[src/rtl/am_accum_pkg.sv]
// Shared types, default widths and elaboration helpers for the partial-sum
// accumulator. Optional build macro used by this slice: AM_PSUM_SATURATE_EN.
package am_accum_pkg;

  localparam int unsigned PROD_W_DEF = 16;
  localparam int unsigned ACC_W_DEF  = 24;
  localparam int unsigned LEN_W_DEF  = 12;

  // Legacy encodings kept so existing waveform decoders still line up.
  localparam logic [1:0] ST_IDLE  = 2'd0;
  localparam logic [1:0] ST_ACCUM = 2'd1;
  localparam logic [1:0] ST_DONE  = 2'd2;

  typedef enum logic [1:0] {
    IDLE  = ST_IDLE,
    ACCUM = ST_ACCUM,
    DONE  = ST_DONE
  } state_t;

  // A product can only be zero-extended into the accumulator if it fits.
  function automatic bit zext_width_ok(input int unsigned prod_w,
                                       input int unsigned acc_w);
    return acc_w >= prod_w;
  endfunction

endpackage

[src/rtl/am_sat_add.sv]
// Combinational accumulator adder producing the ACC_W sum and its carry out.
// With AM_PSUM_SATURATE_EN defined the sum clamps to all-ones on carry;
// otherwise it wraps modulo 2^ACC_W.
module am_sat_add #(
  parameter int unsigned ACC_W = 24
) (
  input  logic [ACC_W-1:0] acc,
  input  logic [ACC_W-1:0] prod,
  output logic [ACC_W-1:0] sum,
  output logic             carry
);

  logic [ACC_W:0] wide;

  // Full-width add; a clamped accumulator stays clamped because any further
  // non-zero addend carries again and a zero addend leaves it unchanged.
  always_comb begin
    wide  = {1'b0, acc} + {1'b0, prod};
    carry = wide[ACC_W];
`ifdef AM_PSUM_SATURATE_EN
    sum   = carry ? '1 : wide[ACC_W-1:0];
`else
    sum   = wide[ACC_W-1:0];
`endif
  end

endmodule

[src/rtl/am_psum_accum.sv]
// Partial-sum accumulator: sums cfg_len+1 products from the multiplier stream
// into one result presented with a sticky overflow flag over valid/ready.
// Build option: AM_PSUM_SATURATE_EN (clamp instead of wrap, see am_sat_add).
module am_psum_accum
  import am_accum_pkg::*;
#(
  parameter int unsigned PROD_W = PROD_W_DEF,
  parameter int unsigned ACC_W  = ACC_W_DEF,
  parameter int unsigned LEN_W  = LEN_W_DEF
) (
  input  logic              clk,
  input  logic              rst_n,
  input  logic [LEN_W-1:0]  cfg_len,
  input  logic              in_valid,
  output logic              in_ready,
  input  logic [PROD_W-1:0] in_prod,
  output logic              out_valid,
  input  logic              out_ready,
  output logic [ACC_W-1:0]  out_sum,
  output logic              out_ovf
);

  localparam bit WIDTH_OK = zext_width_ok(PROD_W, ACC_W);

  state_t            state;
  logic [ACC_W-1:0]  acc;
  logic              ovf;
  logic [LEN_W-1:0]  cnt;
  logic [ACC_W-1:0]  prod_ext;
  logic [ACC_W-1:0]  add_sum;
  logic              add_carry;
  logic              beat;
  logic              taken;
  logic              load;

  assign prod_ext = WIDTH_OK ? ACC_W'(in_prod) : '0;

  am_sat_add #(
    .ACC_W (ACC_W)
  ) u_add (
    .acc   (acc),
    .prod  (prod_ext),
    .sum   (add_sum),
    .carry (add_carry)
  );

  // Handshake decode; in DONE a new window may start only as the result leaves.
  always_comb begin
    out_valid = (state == DONE);
    in_ready  = (state == DONE) ? out_ready : 1'b1;
    beat      = in_valid && in_ready;
    taken     = out_valid && out_ready;
    load      = beat && ((state == IDLE) || (state == DONE));
  end

  assign out_sum = acc;
  assign out_ovf = ovf;

  // Window FSM; a beat in DONE implies the result is taken, so loading from
  // IDLE and DONE shares one branch.
  always_ff @(posedge clk or negedge rst_n) begin
    if (!rst_n) begin
      state <= IDLE;
      acc   <= '0;
      ovf   <= 1'b0;
      cnt   <= '0;
    end else if (load) begin
      acc   <= prod_ext;
      ovf   <= 1'b0;
      cnt   <= cfg_len;
      state <= (cfg_len == '0) ? DONE : ACCUM;
    end else if ((state == ACCUM) && beat) begin
      acc   <= add_sum;
      ovf   <= ovf | add_carry;
      cnt   <= cnt - LEN_W'(1);
      if (cnt == LEN_W'(1)) begin
        state <= DONE;
      end
    end else if (taken) begin
      state <= IDLE;
    end
  end

endmodule

[config.mk]
export PLATFORM = asap7
export DESIGN_NAME = am_psum_accum
export DESIGN_NICKNAME = d
export VERILOG_FILES = /design/src/rtl/am_accum_pkg.sv /design/src/rtl/am_sat_add.sv /design/src/rtl/am_psum_accum.sv
export SDC_FILE = /design/constraint.sdc
export NUM_CORES = 1
export LEC_CHECK = 0
export ABC_AREA = 1
export BUFFER_PORTS_ARGS = -buffer_cell BUFx2_ASAP7_75t_R
export CAP_MARGIN = 30
export CORE_ASPECT_RATIO = 1.2
export CORE_MARGIN = 1
export CORE_UTILIZATION = 59
export CORNER = WC
export DETAILED_ROUTE_END_ITERATION = 10
export PLACE_DENSITY = 0.91
export SLEW_MARGIN = 20
export SYNTH_ARGS = -nofsm -noshare
export SYNTH_HDL_FRONTEND = slang
export SYNTH_SLANG_ARGS = --single-unit
[constraint.sdc]
# times in ps, capacitances in fF
create_clock -name clk -period 530 [get_ports clk]
set_input_delay 0 -clock clk [delete_from_list [all_inputs] [get_ports clk]]
set_output_delay 0 -clock clk [all_outputs]
set_load 1 [all_outputs]
# Word level (Yosys, flattened, before mapping)
# Cells that the tools add are included.
# op_classes
n_eq_ne	4
add_sub_neg	2
bitwise	1
muxes	12
reduce_logical	10
# op_table
op	n
24-bit two-way mux	2
24-bit by 16-bit adder with 25-bit output	1
12-bit two-way mux	2
12-bit by 1-bit equality test with 1-bit output (second input constant)	1
12-bit zero test	1
12-bit by 1-bit subtractor with 12-bit output (second input constant)	1
2-bit two-way mux	5
1-bit logical AND	4
1-bit two-way mux	3
3-bit by 2-bit != test with 1-bit output (second input constant)	1
3-bit nonzero test	1
2-bit by 1-bit equality test with 1-bit output (second input constant)	1
2-bit equality test (second input constant)	1
2-bit zero test	1
2-bit AND reduction	1
2-bit nonzero test	1
1-bit logical OR	1
1-bit OR	1
# totals
word_cells	33
out_inout_bits	27
inputBits	32
register_bits	39

# Longest topological paths before layout
# Gate-level depths: netlist (run 1).
# logic_depth
word_depth	6
ltp_mapped	12
mapped_depth_nobuf	12

# By module
# From an unflattened synthesis (run 1), not the netlist that was laid out.
# unflattened
cells_unflattened	539
area_unflattened_um2	65.173
# by_module_without_submodules
mod	instances	cells_per_inst	seq_area_each_um2	area_per_inst_um2
am_psum_accum	1	248	14.784	34.278
am_sat_add	1	291	0.000	30.895

# Least setup slack after synthesis (run 1)
# No wires, ideal clock.
# synth_timing
path_type	reg-to-reg
from	register acc[1] (netlist: out_sum[1])
to	register acc[18] (netlist: out_sum[18])
setup_slack_ps	9.3
setup_time_ps	35.5
n_path_buf	1
required_time_ps	494.5
t_arrival_ps	485.2
synth_period_minus_slack_ps	520.7
path_stages_with_launch	13
path_cell_list	DFFASRHQNx1 -> BUFx2 -> INVx1 -> FAx1 -> INVx1 -> NAND3x1 -> AOI21x1 -> AOI21x1 -> NOR2x1 -> NAND2x1 -> AOI21x1 -> AND2x2 -> NOR2x2
# synth_via
elab_chain_len	3
# synth_lines
element	line_no	text
from (decl)	am_psum_accum.sv:26	logic [ACC_W-1:0] acc;
from (signal assigned)	am_psum_accum.sv:68	acc <= prod_ext;
from (signal assigned)	am_psum_accum.sv:73	acc <= add_sum;
24-bit by 16-bit adder with 25-bit output	am_sat_add.sv:18	wide = {1'b0, acc} + {1'b0, prod};
24-bit two-way mux	am_psum_accum.sv:72	end else if ((state == ACCUM) && beat) begin
24-bit two-way mux	am_psum_accum.sv:67	end else if (load) begin
# No other way between the ends. The select of a mux whose other input is x is not followed.
# A chain may end at the register's enable or synchronous reset.

# Worst setup path in the final report (run 1)
# layout_timing
from	register state[0]
to	register state[1]
# layout_via
elab_chain_len	6
elab_cells_between_ends	14
classes_between	eq/ne: 3; mux: 3; reduce/logical: 8
# layout_lines
element	line_no	text
from (decl)	am_psum_accum.sv:25	state_t state;
from (signal assigned)	am_psum_accum.sv:71	state <= (cfg_len == '0) ? DONE : ACCUM;
2-bit equality test	am_psum_accum.sv:49, am_psum_accum.sv:50, am_psum_accum.sv:53	
1-bit two-way mux	am_psum_accum.sv:50	in_ready = (state == DONE) ? out_ready : 1'b1;
1-bit logical AND	am_psum_accum.sv:51	beat = in_valid && in_ready;
1-bit logical AND, on equally long branches	am_psum_accum.sv:53, am_psum_accum.sv:72	
3-bit by 2-bit != test with 1-bit output (no line) (tied with other cells)	-	
2-bit AND reduction (no line) or 2-bit two-way mux (tied branches)	-	
# Several ways; a longest one is shown, not always the timed one.

==> results of run 1 <==
-- worst reg2reg max path: stages, from the launching register on --
cell	delay (ps)
DFFASRHQNx1	128
INVx3	31
NOR2x2	27
NAND2x2	24
AND3x1	60
BUFx2	93
AO21x1	52
AOI21x1	22
OAI21x1	22
BUFx2	29
-- layout by cell type (no fill, tap or decap), types with 6 or more instances in the layout --
cell,count
BUFx2,138
INVx1,70
NAND2x1,48
NOR2x1,47
DFFASRHQNx1,39
TIEHIx1,39
OAI21x1,37
AOI21x1,31
AND2x2,23
XOR2x2,21
AO21x1,19
AND3x1,10
AOI22x1,8
XNOR2x2,6
AO22x1,6
AO221x1,6
-- what timing repair did --
action | 4_1_cts | 5_1_grt
gates resized for setup | 0 | 0
hold buffers | 63 | 3
hold endpoints to repair | 53 | 3
-- kinds of logic (layout without fill, tap and decap cells) --
logic type / after synthesis / after routing / synth area share [%]
and+or+nand+nor: 149 / 149 / 26.58
AOI/OAI and AO/OA: 122 / 122 / 27.36
buffers and inverters: 87 / 218 / 8.625
DFF: 39 / 39 / 28.40
xor gates and xnor gates: 27 / 27 / 8.317
adders and majority gates: 2 / 2 / 0.6441
other: 1 / 39 / 0.08401
-- through the flow --
step                      hold WS (ps)  instance area (um^2)  power, mW  utilization (%)  setup slack [ps]
after floorplan                 -28.25                 53.73     0.4465                -             9.261
after global placement           39.00                 59.79     0.4933            70.15             63.38
after detailed placement         40.42                 59.79     0.4993            70.15             50.56
after CTS                       0.9347                 65.13     0.5543            76.41             30.86
after global routing            0.2498                 65.35     0.5795            76.67             8.876
final                            2.816                 65.35     0.5567            76.67             26.14
-- metal layers --
layer  share of wire [%]  up-vias  track usage, %
M7                     0        -               0
M6                     0        0               0
M5                   2.9        0           2.260
M4                    11       40           2.635
M3                    56      264           26.39
M2                    30     2284           21.59
M1                     -     1684               -
-- flip-flops by register name, indices dropped and copies added, names as in the netlist --
name and flops:
out_ovf 1, out_sum 24, state 2, cnt 12
-- path summary, 6_finish.rpt --
path,end,cells past startpoint,slack [ps]
setup / recovery,state[1]$_DFFE_PN0P_,9,26
hold / removal,out_sum[9]$_DFFE_PN0P_,4,3
setup reg to reg,state[1]$_DFFE_PN0P_,9,26
hold reg to reg,out_ovf$_DFFE_PN0P_,1,84
max in group asynchronous,out_sum[13]$_DFFE_PN0P_,5,445
min in group asynchronous,out_sum[17]$_DFFE_PN0P_,5,15
-- cell type report --
class | instances | area [um^2]
multi-input cells | 300 | 32.75
fillers | 416 | 19.89
flip-flops and latches | 39 | 14.78
repair buffers | 134 | 9.783
inverters | 76 | 3.426
well taps | 74 | 2.158
tie cells | 39 | 1.706
clock buffers | 6 | 0.5686
clock inverters | 2 | 0.1750
-- power by group through the flow --
stage               registers (mW)  clock network, mW  logic, mW
floorplan                    0.130                  0      0.317
global placement             0.132                  0      0.361
detailed placement           0.133                  0      0.366
CTS                          0.131             0.0409      0.382
global route                 0.134             0.0426      0.403
finish                       0.132             0.0405      0.384
==> flow_metrics.py, run 1 <==
metrics = {
    "worst_setup_path": {
        "startpoint_type": "flip-flop",
        "cpPeakStageDelay_ps": 128,
        "critPathTopFamily": "buffers and inverters",
        "cp.required_ps": 596,
        "cp_common_cell": "BUFx2",
        "crit_chain": "INVx3, NOR2x2, NAND2x2, AND3x1, BUFx2, AO21x1, AOI21x1, OAI21x1, BUFx2",
        "rr_startpoint": "state[0]$_DFFE_PN0P_",
        "end_kind": "flip-flop",
        "arrival_ps": 570,
        "crit_fanout": 17,
        "startpoint": "state[0]$_DFFE_PN0P_",
        "path_buf_inv": 3,
        "cp_slowest_cell": "DFFASRHQNx1",
        "crit_type": "reg2reg",
    },
    "synth": {
        "synth_seq_area_share_pct": 28.40,
        "yosys_warnings": 1,
        "syn_area_um2": 52.07,
        "netlist.area_leader.share_pct": 28.40,
        "synth_most_common_cell": "INVx1",
        "synthCells": 427,
        "synth_common_cells": "INVx1, NAND2x1, NOR2x1",
        "async_flop_share_pct": 100.0,
        "synthFlopType": "DFFASRHQNx1",
        "synth_area_leaders": "DFFASRHQNx1, OAI21x1, NAND2x1",
        "synthDistinctLibCells": 37,
        "yosysTopAreaCell": "DFFASRHQNx1",
        "ys_seq_elements": 39,
        "syn_avg_cell_area_um2": 0.1219,
    },
    "place": {
        "dp_hpwl_um": 847.5,
        "place_congestion": 0.5802,
        "portBuffers": 58,
        "place_inst": 596,
    },
    "routing": {
        "wl_per_cell_um": 1.681,
        "first_pass_iters": 4,
        "viasPerCell": 6.376,
        "route.m4.wl_um": 119,
        "ant_nets": 0,
        "wl_m3_um": 631,
        "drt-total-wl_mm": 1.126,
        "via_count": 4272,
        "drc": 0,
        "wl_m2_um": 343,
        "drtIter0Drc": 52,
    },
    "power_and_ir_drop": {
        "power_frac_clock_pct": 7.3,
        "power_frac_comb_pct": 69.0,
        "peakVddDrop_mv": 2.755,
        "switching_share_pct": 47.07,
        "p_int_mw": 0.2940,
        "seqPwrFrac_pct": 23.7,
        "power_density_nw_per_um2": 8519,
        "switchingPower_mw": 0.2620,
        "p_leak_nw": 629.2,
    },
    "global_routing": {
        "grt_overflow": 0,
        "grt_pass1_vias": 4158,
        "track_usage_pct": 11.04,
        "grt_max_degree": 24,
        "grt_pass1_wl_mm": 1.871,
    },
    "timing": {
        "finalClockSkew_ps": 9.680,
        "drv_slew": 0,
        "period_minus_slack_ps": 503.9,
        "hold_violations": 0,
        "worstMarginPinSlew_ps": 168.1,
        "finalCritPeriodShare_pct": 95.07,
        "slew_headroom_pct": 47.47,
        "grt_setup_unrepaired": "no",
        "finalSetupViolCount": 0,
        "max_freq_mhz": 1985,
        "fin_setup_tns_ps": 0,
    },
    "clock_network": {
        "cts_tree": "done",
        "insertion_delay_ps": 84,
        "htree_levels": 2,
        "clockBufferDepth": 2,
        "cts_num_sinks": 39,
        "cts_made_buffers": 5,
        "clk_pin_slew_worst_paths_ps": 65,
        "cts_setup_buffers": 0,
        "cts-root-buf": "BUFx2",
    },
    "floorplan": {
        "dieWidth_um": 10.58,
        "die_h_um": 12.29,
        "num_io_pins": 59,
        "dieArea_um2": 130.0,
        "std_cell_rows": 37,
        "start_util_pct": 61.08,
        "coreArea_um2": 85.23,
    },
    "cells_and_area": {
        "syn_to_final_growth_pct": 25.51,
        "final_layout_size_suffix_gt1_share_pct": 35.57,
        "fin_cells": 670,
        "nNetsFinal": 628,
        "antenna_cells": 0,
    },
    "worst_hold_path": {
        "hp-start": "in_prod[9]",
        "hp-class": "in2reg",
    },
    "run": {
        "maxCapViolations": 0,
    },
    "run_status": {
        "status": "finished, final reports clean",
    },
}
Power figures use the tool's default switching activity.
==> run 2, diff against run 1 <==
--- a/config.mk
+++ b/config.mk
@@ -10,11 +10,13 @@
 export CAP_MARGIN = 30
 export CORE_ASPECT_RATIO = 1.2
 export CORE_MARGIN = 1
-export CORE_UTILIZATION = 59
+export CORE_UTILIZATION = 60
 export CORNER = WC
 export DETAILED_ROUTE_END_ITERATION = 10
 export PLACE_DENSITY = 0.91
 export SLEW_MARGIN = 20
 export SYNTH_ARGS = -nofsm -noshare
 export SYNTH_HDL_FRONTEND = slang
+export SYNTH_HIERARCHICAL = 1
+export SYNTH_MINIMUM_KEEP_SIZE = 0
 export SYNTH_SLANG_ARGS = --single-unit
==> run 2 against run 1 <==
  * Via count increased by 19%
  * Utilization decreased by 0.19 points
  * Combinational power increased by 47%
  * Worst hold slack got worse by 0.60 ps
  * Clock skew decreased by 3.6 ps
  * Final area increased by 22%
  * Maximum frequency increased by 0.32%
  * Sequential share of layout area decreased by 4.1 points
  * Global-route usage decreased by 0.26 points
  * Largest power group unchanged
  * Final cell count increased by 21%
==> flow_metrics.py, run 2 <==
metrics = {
    "run_status": {
        "status": "finished, final reports clean",
    },
    "floorplan": {
        "std_cell_rows": 41,
        "die_h_um": 13.42,
        "dieWidth_um": 11.51,
        "dieArea_um2": 154.5,
        "num_io_pins": 59,
        "coreArea_um2": 104.6,
        "start_util_pct": 62.30,
    },
    "synth": {
        "synthCells": 539,
        "async_flop_share_pct": 100.0,
        "netlist.area_leader.share_pct": 22.68,
        "synthFlopType": "DFFASRHQNx1",
        "synth_area_leaders": "DFFASRHQNx1, OAI21x1, NAND2x1",
        "synth_seq_area_share_pct": 22.68,
        "synthDistinctLibCells": 36,
        "synth_most_common_cell": "INVx1",
        "syn_avg_cell_area_um2": 0.1209,
        "synth_common_cells": "INVx1, NAND2x1, OAI21x1",
        "yosysTopAreaCell": "DFFASRHQNx1",
        "syn_area_um2": 65.17,
        "ys_seq_elements": 39,
        "yosys_warnings": 33,
    },
    "routing": {
        "wl_m3_um": 699,
        "drc": 0,
        "drt-total-wl_mm": 1.309,
        "wl_m2_um": 456,
        "ant_nets": 0,
        "first_pass_iters": 4,
        "viasPerCell": 6.276,
        "drtIter0Drc": 59,
        "wl_per_cell_um": 1.612,
        "route.m4.wl_um": 102,
        "via_count": 5096,
        "top_layer": "M5",
    },
    "worst_setup_path": {
        "r2r_setup_slack_ps": 28,
        "crit_fanout": 4,
        "startpoint": "out_sum[0]$_DFFE_PN0P_",
        "reg2regPathDepth": 12,
        "cp.required_ps": 588,
        "crit_type": "reg2reg",
        "rr_startpoint": "out_sum[0]$_DFFE_PN0P_",
        "end_kind": "flip-flop",
        "cp-endpoint": "out_ovf$_DFFE_PN0P_",
        "r2r-end": "out_ovf$_DFFE_PN0P_",
        "arrival_ps": 561,
        "startpoint_type": "flip-flop",
    },
    "clock_network": {
        "cts_num_sinks": 39,
        "cts_made_buffers": 5,
        "clockBufferDepth": 2,
        "htree_levels": 2,
        "cts_tree": "done",
        "cts-root-buf": "BUFx4",
        "insertion_delay_ps": 84,
        "clk_pin_slew_worst_paths_ps": 37,
    },
    "timing": {
        "max_freq_mhz": 1991,
        "hold_violations": 0,
        "fin_setup_tns_ps": 0,
        "finalSetupViolCount": 0,
        "drv_slew": 0,
        "worstMarginPinSlew_ps": 182.1,
        "grt_setup_unrepaired": "no",
        "period_minus_slack_ps": 502.2,
        "timing.final.ws_setup_ps": 27.75,
        "finalCritPeriodShare_pct": 94.76,
        "slew_headroom_pct": 43.10,
        "finalClockSkew_ps": 6.039,
    },
    "place": {
        "dpl_worst_slack_ps": 25.95,
        "place_congestion": 0.5716,
        "dp_hpwl_mm": 1.037,
        "portBuffers": 58,
    },
    "power_and_ir_drop": {
        "power_frac_clock_pct": 5.5,
        "switching_share_pct": 50.08,
        "seqPwrFrac_pct": 19.1,
        "peakVddDrop_mv": 3.525,
        "p_leak_nw": 755.4,
        "power_density_nw_per_um2": 9324,
        "switchingPower_mw": 0.3736,
        "p_int_mw": 0.3716,
        "power_frac_comb_pct": 75.5,
    },
    "run": {
        "maxCapViolations": 0,
    },
    "cells_and_area": {
        "layout_commonest_cell": "BUFx2",
        "nFillCells": 488,
        "seqCellArea_um2": 14.78,
        "multi_input_area_um2": 45.59,
        "syn_to_final_growth_pct": 22.75,
        "layout_common_cells": "BUFx2, INVx1, NAND2x1, OAI21x1, NOR2x1",
        "final_layout_size_suffix_gt1_share_pct": 36.30,
        "antenna_cells": 0,
        "largest_register_ff_count": 24,
        "nNetsFinal": 762,
    },
    "worst_hold_path": {
        "hp-class": "in2reg",
        "whs_path_depth": 5,
    },
    "global_routing": {
        "grt_pass1_wl_mm": 2.227,
        "grt_max_degree": 26,
        "grt_pass1_vias": 5015,
        "track_usage_pct": 10.78,
        "grt_overflow": 0,
    },
}
run 2: how the worst min path moves through the flow:
stage,startpoint,end,slack [ps]
floorplan,rst_n,cnt[0]$_DFFE_PN0P_,-28
global placement,cfg_len[6],cnt[6]$_DFFE_PN0P_,37
finish,in_prod[0],out_sum[0]$_DFFE_PN0P_,2
detailed placement,cfg_len[1],cnt[1]$_DFFE_PN0P_,38
global route,cfg_len[3],cnt[3]$_DFFE_PN0P_,2
CTS,in_prod[0],out_sum[0]$_DFFE_PN0P_,0.3
run 2: area by class of cell:
cell class              count  area share [%]
repair buffers            135           12.39
well taps                  82           2.989
clock inverters             2          0.1822
multi-input cells         400           56.99
inverters                  90           5.067
flip-flops and latches     39           18.48
clock buffers               6          0.7290
tie cells                  58           3.171
run 2: power by group through the flow:
stage,logic (mW),registers [mW],clock network (mW)
4_1_cts,0.558,0.142,0.0409
3_5_place_dp,0.544,0.144,0
3_3_place_gp,0.535,0.142,0
2_1_floorplan,0.474,0.140,0
5_1_grt,0.589,0.145,0.0427
6_report,0.563,0.142,0.0407
run 2: stage by stage:
stage	utilization (%)	power, mW	cells	hold slack [ps]	cell area, um^2
6_report	76.47	0.7459	812	2.216	80.00
2_1_floorplan	-	0.6135	595	-28.25	67.62
4_1_cts	76.33	0.7412	810	0.3379	79.85
5_1_grt	76.47	0.7766	812	1.966	80.00
3_5_place_dp	70.83	0.6880	733	37.75	74.10
3_3_place_gp	70.83	0.6774	733	37.17	74.10
run 2: cells by family after synthesis:
kind of cell / Yosys count / synth area share (%)
and+or+nand+nor: 200 / 29.98
AOI/OAI and AO/OA: 148 / 27.07
buffers and inverters: 98 / 7.226
xor gates and xnor gates: 49 / 12.19
DFF: 39 / 22.68
adders and majority gates: 3 / 0.7159
other: 2 / 0.1342
run 2: critical path, cell delays in order, from the launching register on:
cell and delay [ps]:
DFFASRHQNx1 105, INVx1 34, AND2x2 42, FAx1 28, INVx1 34, NAND2x1 20
AOI21x1 40, AO21x2 49, NAND2x1 16, NAND2x1 22, AO21x2 33, AO21x1 26
AND2x2 29
run 2: what timing repair did:
action	CTS	global route
endpoints found under the hold margin	54	0
endpoints found under the setup margin	0	1
hold buffers	69	0
setup buffers	0	2
gates resized for setup	0	0
run 2: per-layer routing:
layer  GRT usage [%]  vias to the layer above
M7                 0                        -
M1                 -                     2021
M4             2.202                       55
M5             3.158                        0
M2             22.86                     2761
M3             23.99                      259
M6                 0                        0
==> run 3, diff against run 2 <==
--- a/config.mk
+++ b/config.mk
@@ -8,11 +8,11 @@
 export ABC_AREA = 1
 export BUFFER_PORTS_ARGS = -buffer_cell BUFx2_ASAP7_75t_R
 export CAP_MARGIN = 30
-export CORE_ASPECT_RATIO = 1.2
 export CORE_MARGIN = 1
 export CORE_UTILIZATION = 60
 export CORNER = WC
 export DETAILED_ROUTE_END_ITERATION = 10
+export HOLD_SLACK_MARGIN = 15.0
 export PLACE_DENSITY = 0.91
 export SLEW_MARGIN = 20
 export SYNTH_ARGS = -nofsm -noshare
==> run 3 against run 2 <==
  * Final cell count increased by 3.7%
  * Final area is 3.2% higher
  * Total power grew 4.8%
  * Clock power up 3%
  * Highest routed layer unchanged
==> flow_metrics.py, run 3 (synthesis results as in run 2) <==
metrics = {
    "worst_setup_path": {
        "startpoint_type": "flip-flop",
        "end_kind": "flip-flop",
        "r2r_setup_slack_ps": 4,
        "crit_type": "reg2reg",
        "arrival_ps": 577,
        "critPathTopFamily": "simple AND/OR/NAND/NOR gates",
        "cp_slowest_cell": "DFFASRHQNx1",
        "cp.required_ps": 581,
        "reg2regPathDepth": 12,
        "startpoint": "out_sum[0]$_DFFE_PN0P_",
        "r2r-end": "out_sum[12]$_DFFE_PN0P_",
        "cpPeakStageDelay_ps": 104,
        "path_depth": 12,
        "crit_fanout": 4,
        "cp-endpoint": "out_sum[12]$_DFFE_PN0P_",
        "crit_chain": "INVx1, AND2x2, FAx1, INVx1, NAND2x1, AOI21x1, NAND3x1, NAND2x1, XOR2x2, AOI22x1, BUFx2, OAI21x1",
        "path_buf_inv": 3,
        "rr_startpoint": "out_sum[0]$_DFFE_PN0P_",
    },
    "cells_and_area": {
        "multi_input_area_um2": 45.59,
        "fin_util_pct": 77.60,
        "largest_register_ff_count": 24,
        "nFillCells": 469,
        "syn_to_final_growth_pct": 26.67,
        "nNetsFinal": 798,
        "final_layout_size_suffix_gt1_share_pct": 40.47,
        "layout_common_cells": "BUFx2, INVx1, NAND2x1, OAI21x1, NOR2x1",
        "seqCellArea_um2": 14.78,
        "layout_commonest_cell": "BUFx2",
        "antenna_cells": 0,
        "fin_cells": 842,
    },
    "timing": {
        "drv_slew": 0,
        "slew_headroom_pct": 42.17,
        "period_minus_slack_ps": 526.0,
        "worstMarginPinSlew_ps": 185.0,
        "max_freq_mhz": 1901,
        "finalClockSkew_ps": 14.39,
        "finalSetupViolCount": 0,
        "finalCritPeriodShare_pct": 99.25,
        "grt_setup_unrepaired": "yes",
        "hold_violations": 0,
    },
    "routing": {
        "viasPerCell": 6.360,
        "drc": 0,
        "drtIter0Drc": 78,
        "first_pass_iters": 4,
        "ant_nets": 0,
        "via_count": 5355,
        "drt-total-wl_mm": 1.519,
        "wl_per_cell_um": 1.804,
    },
    "floorplan": {
        "dieArea_um2": 154.3,
        "die_h_um": 12.42,
        "std_cell_rows": 38,
        "coreArea_um2": 106.4,
        "start_util_pct": 61.27,
        "num_io_pins": 59,
        "dieWidth_um": 12.42,
    },
    "place": {
        "place_congestion": 0.5774,
        "portBuffers": 58,
        "dp_hpwl_mm": 1.028,
        "place_inst": 726,
    },
    "power_and_ir_drop": {
        "p_leak_nw": 794.5,
        "power_density_nw_per_um2": 9474,
        "peakVddDrop_mv": 4.154,
        "power_mw": 0.7821,
    },
    "global_routing": {
        "grt_max_degree": 23,
        "grt_pass1_vias": 5320,
        "track_usage_pct": 12.48,
        "grt_overflow": 0,
        "grt_pass1_wl_mm": 2.469,
    },
    "run": {
        "maxCapViolations": 0,
    },
    "clock_network": {
        "cts-root-buf": "BUFx2",
        "cts_made_buffers": 5,
        "clockBufferDepth": 2,
        "htree_levels": 2,
        "clk_pin_slew_worst_paths_ps": 66,
        "cts_tree": "done",
        "cts_num_sinks": 39,
        "insertion_delay_ps": 90,
    },
    "run_status": {
        "status": "finished, final reports clean",
    },
    "worst_hold_path": {
        "hp-class": "in2reg",
    },
}
## run 3: cell types whose count changed in the layout (fill, tap and decap cells not counted), moves of 5 or more
cell	before	now
BUFx4	5	0
BUFx2	133	174
INVx1	84	75
INVx2	4	13
## run 3: cell type report
class / instances / area share (%)
tap: 76 / 2.685
clock inverter: 2 / 0.2119
timing repair buffer: 171 / 15.14
tie: 58 / 3.073
sequential: 39 / 17.91
inverter: 90 / 5.069
clock buffer: 6 / 0.6888
multi-input combinational: 400 / 55.23
## run 3: what timing repair did
item / in CTS / in global routing
setup buffers: 0 / 3
hold buffers: 104 / 1
hold endpoints to repair: 48 / 1
setup endpoints to repair: 0 / 4
resized for setup: 0 / 9
## run 3: worst min path at each step
stage                     start                       to  slack [ps]  cells past startpoint
floorplan                 rst_n       cnt[0]$_DFFE_PN0P_         -28                      0
global placement          rst_n   out_sum[9]$_DFFE_PN0P_          26                      1
detailed placement        rst_n   out_sum[8]$_DFFE_PN0P_          27                      1
CTS                 in_prod[14]  out_sum[14]$_DFFE_PN0P_          16                      6
global route         in_prod[3]   out_sum[3]$_DFFE_PN0P_          16                      6
finish              in_prod[14]  out_sum[14]$_DFFE_PN0P_          20                      6
## run 3: power breakdown
part	total [mW]	internal (mW)	switching [mW]
clock	0.0419	0.0155	0.0263
sequential	0.144	0.114	0.0306
combinational	0.596	0.261	0.335
total	0.782	0.390	0.391
## run 3: through the flow
stage	setup slack, ps	hold slack, ps	setup TNS [ps]	instance area, um^2
3_3_place_gp	39.32	26.48	0	73.80
6_report	3.969	19.78	0	82.55
2_1_floorplan	45.74	-28.25	0	67.62
4_1_cts	8.330	15.82	0	82.13
3_5_place_dp	26.09	26.64	0	73.80
5_1_grt	-14.43	15.63	-45.74	82.55
## run 3: worst register-to-register path, delay by kind of cell, from the launching register on
kind,cells,stage delay [ps]
simple gates,4,139
compound gates,3,57
fa+ha+maj,1,39
flops,1,103
buf+inv,3,101
xor+xnor,1,54
## run 3: layer usage
metal | GRT usage, % | routed length (um)
M2 | 25.04 | 484
M3 | 28.37 | 830
M4 | 3.053 | 134
M5 | 3.811 | 70
M6 | 0 | 0
M7 | 0 | 0
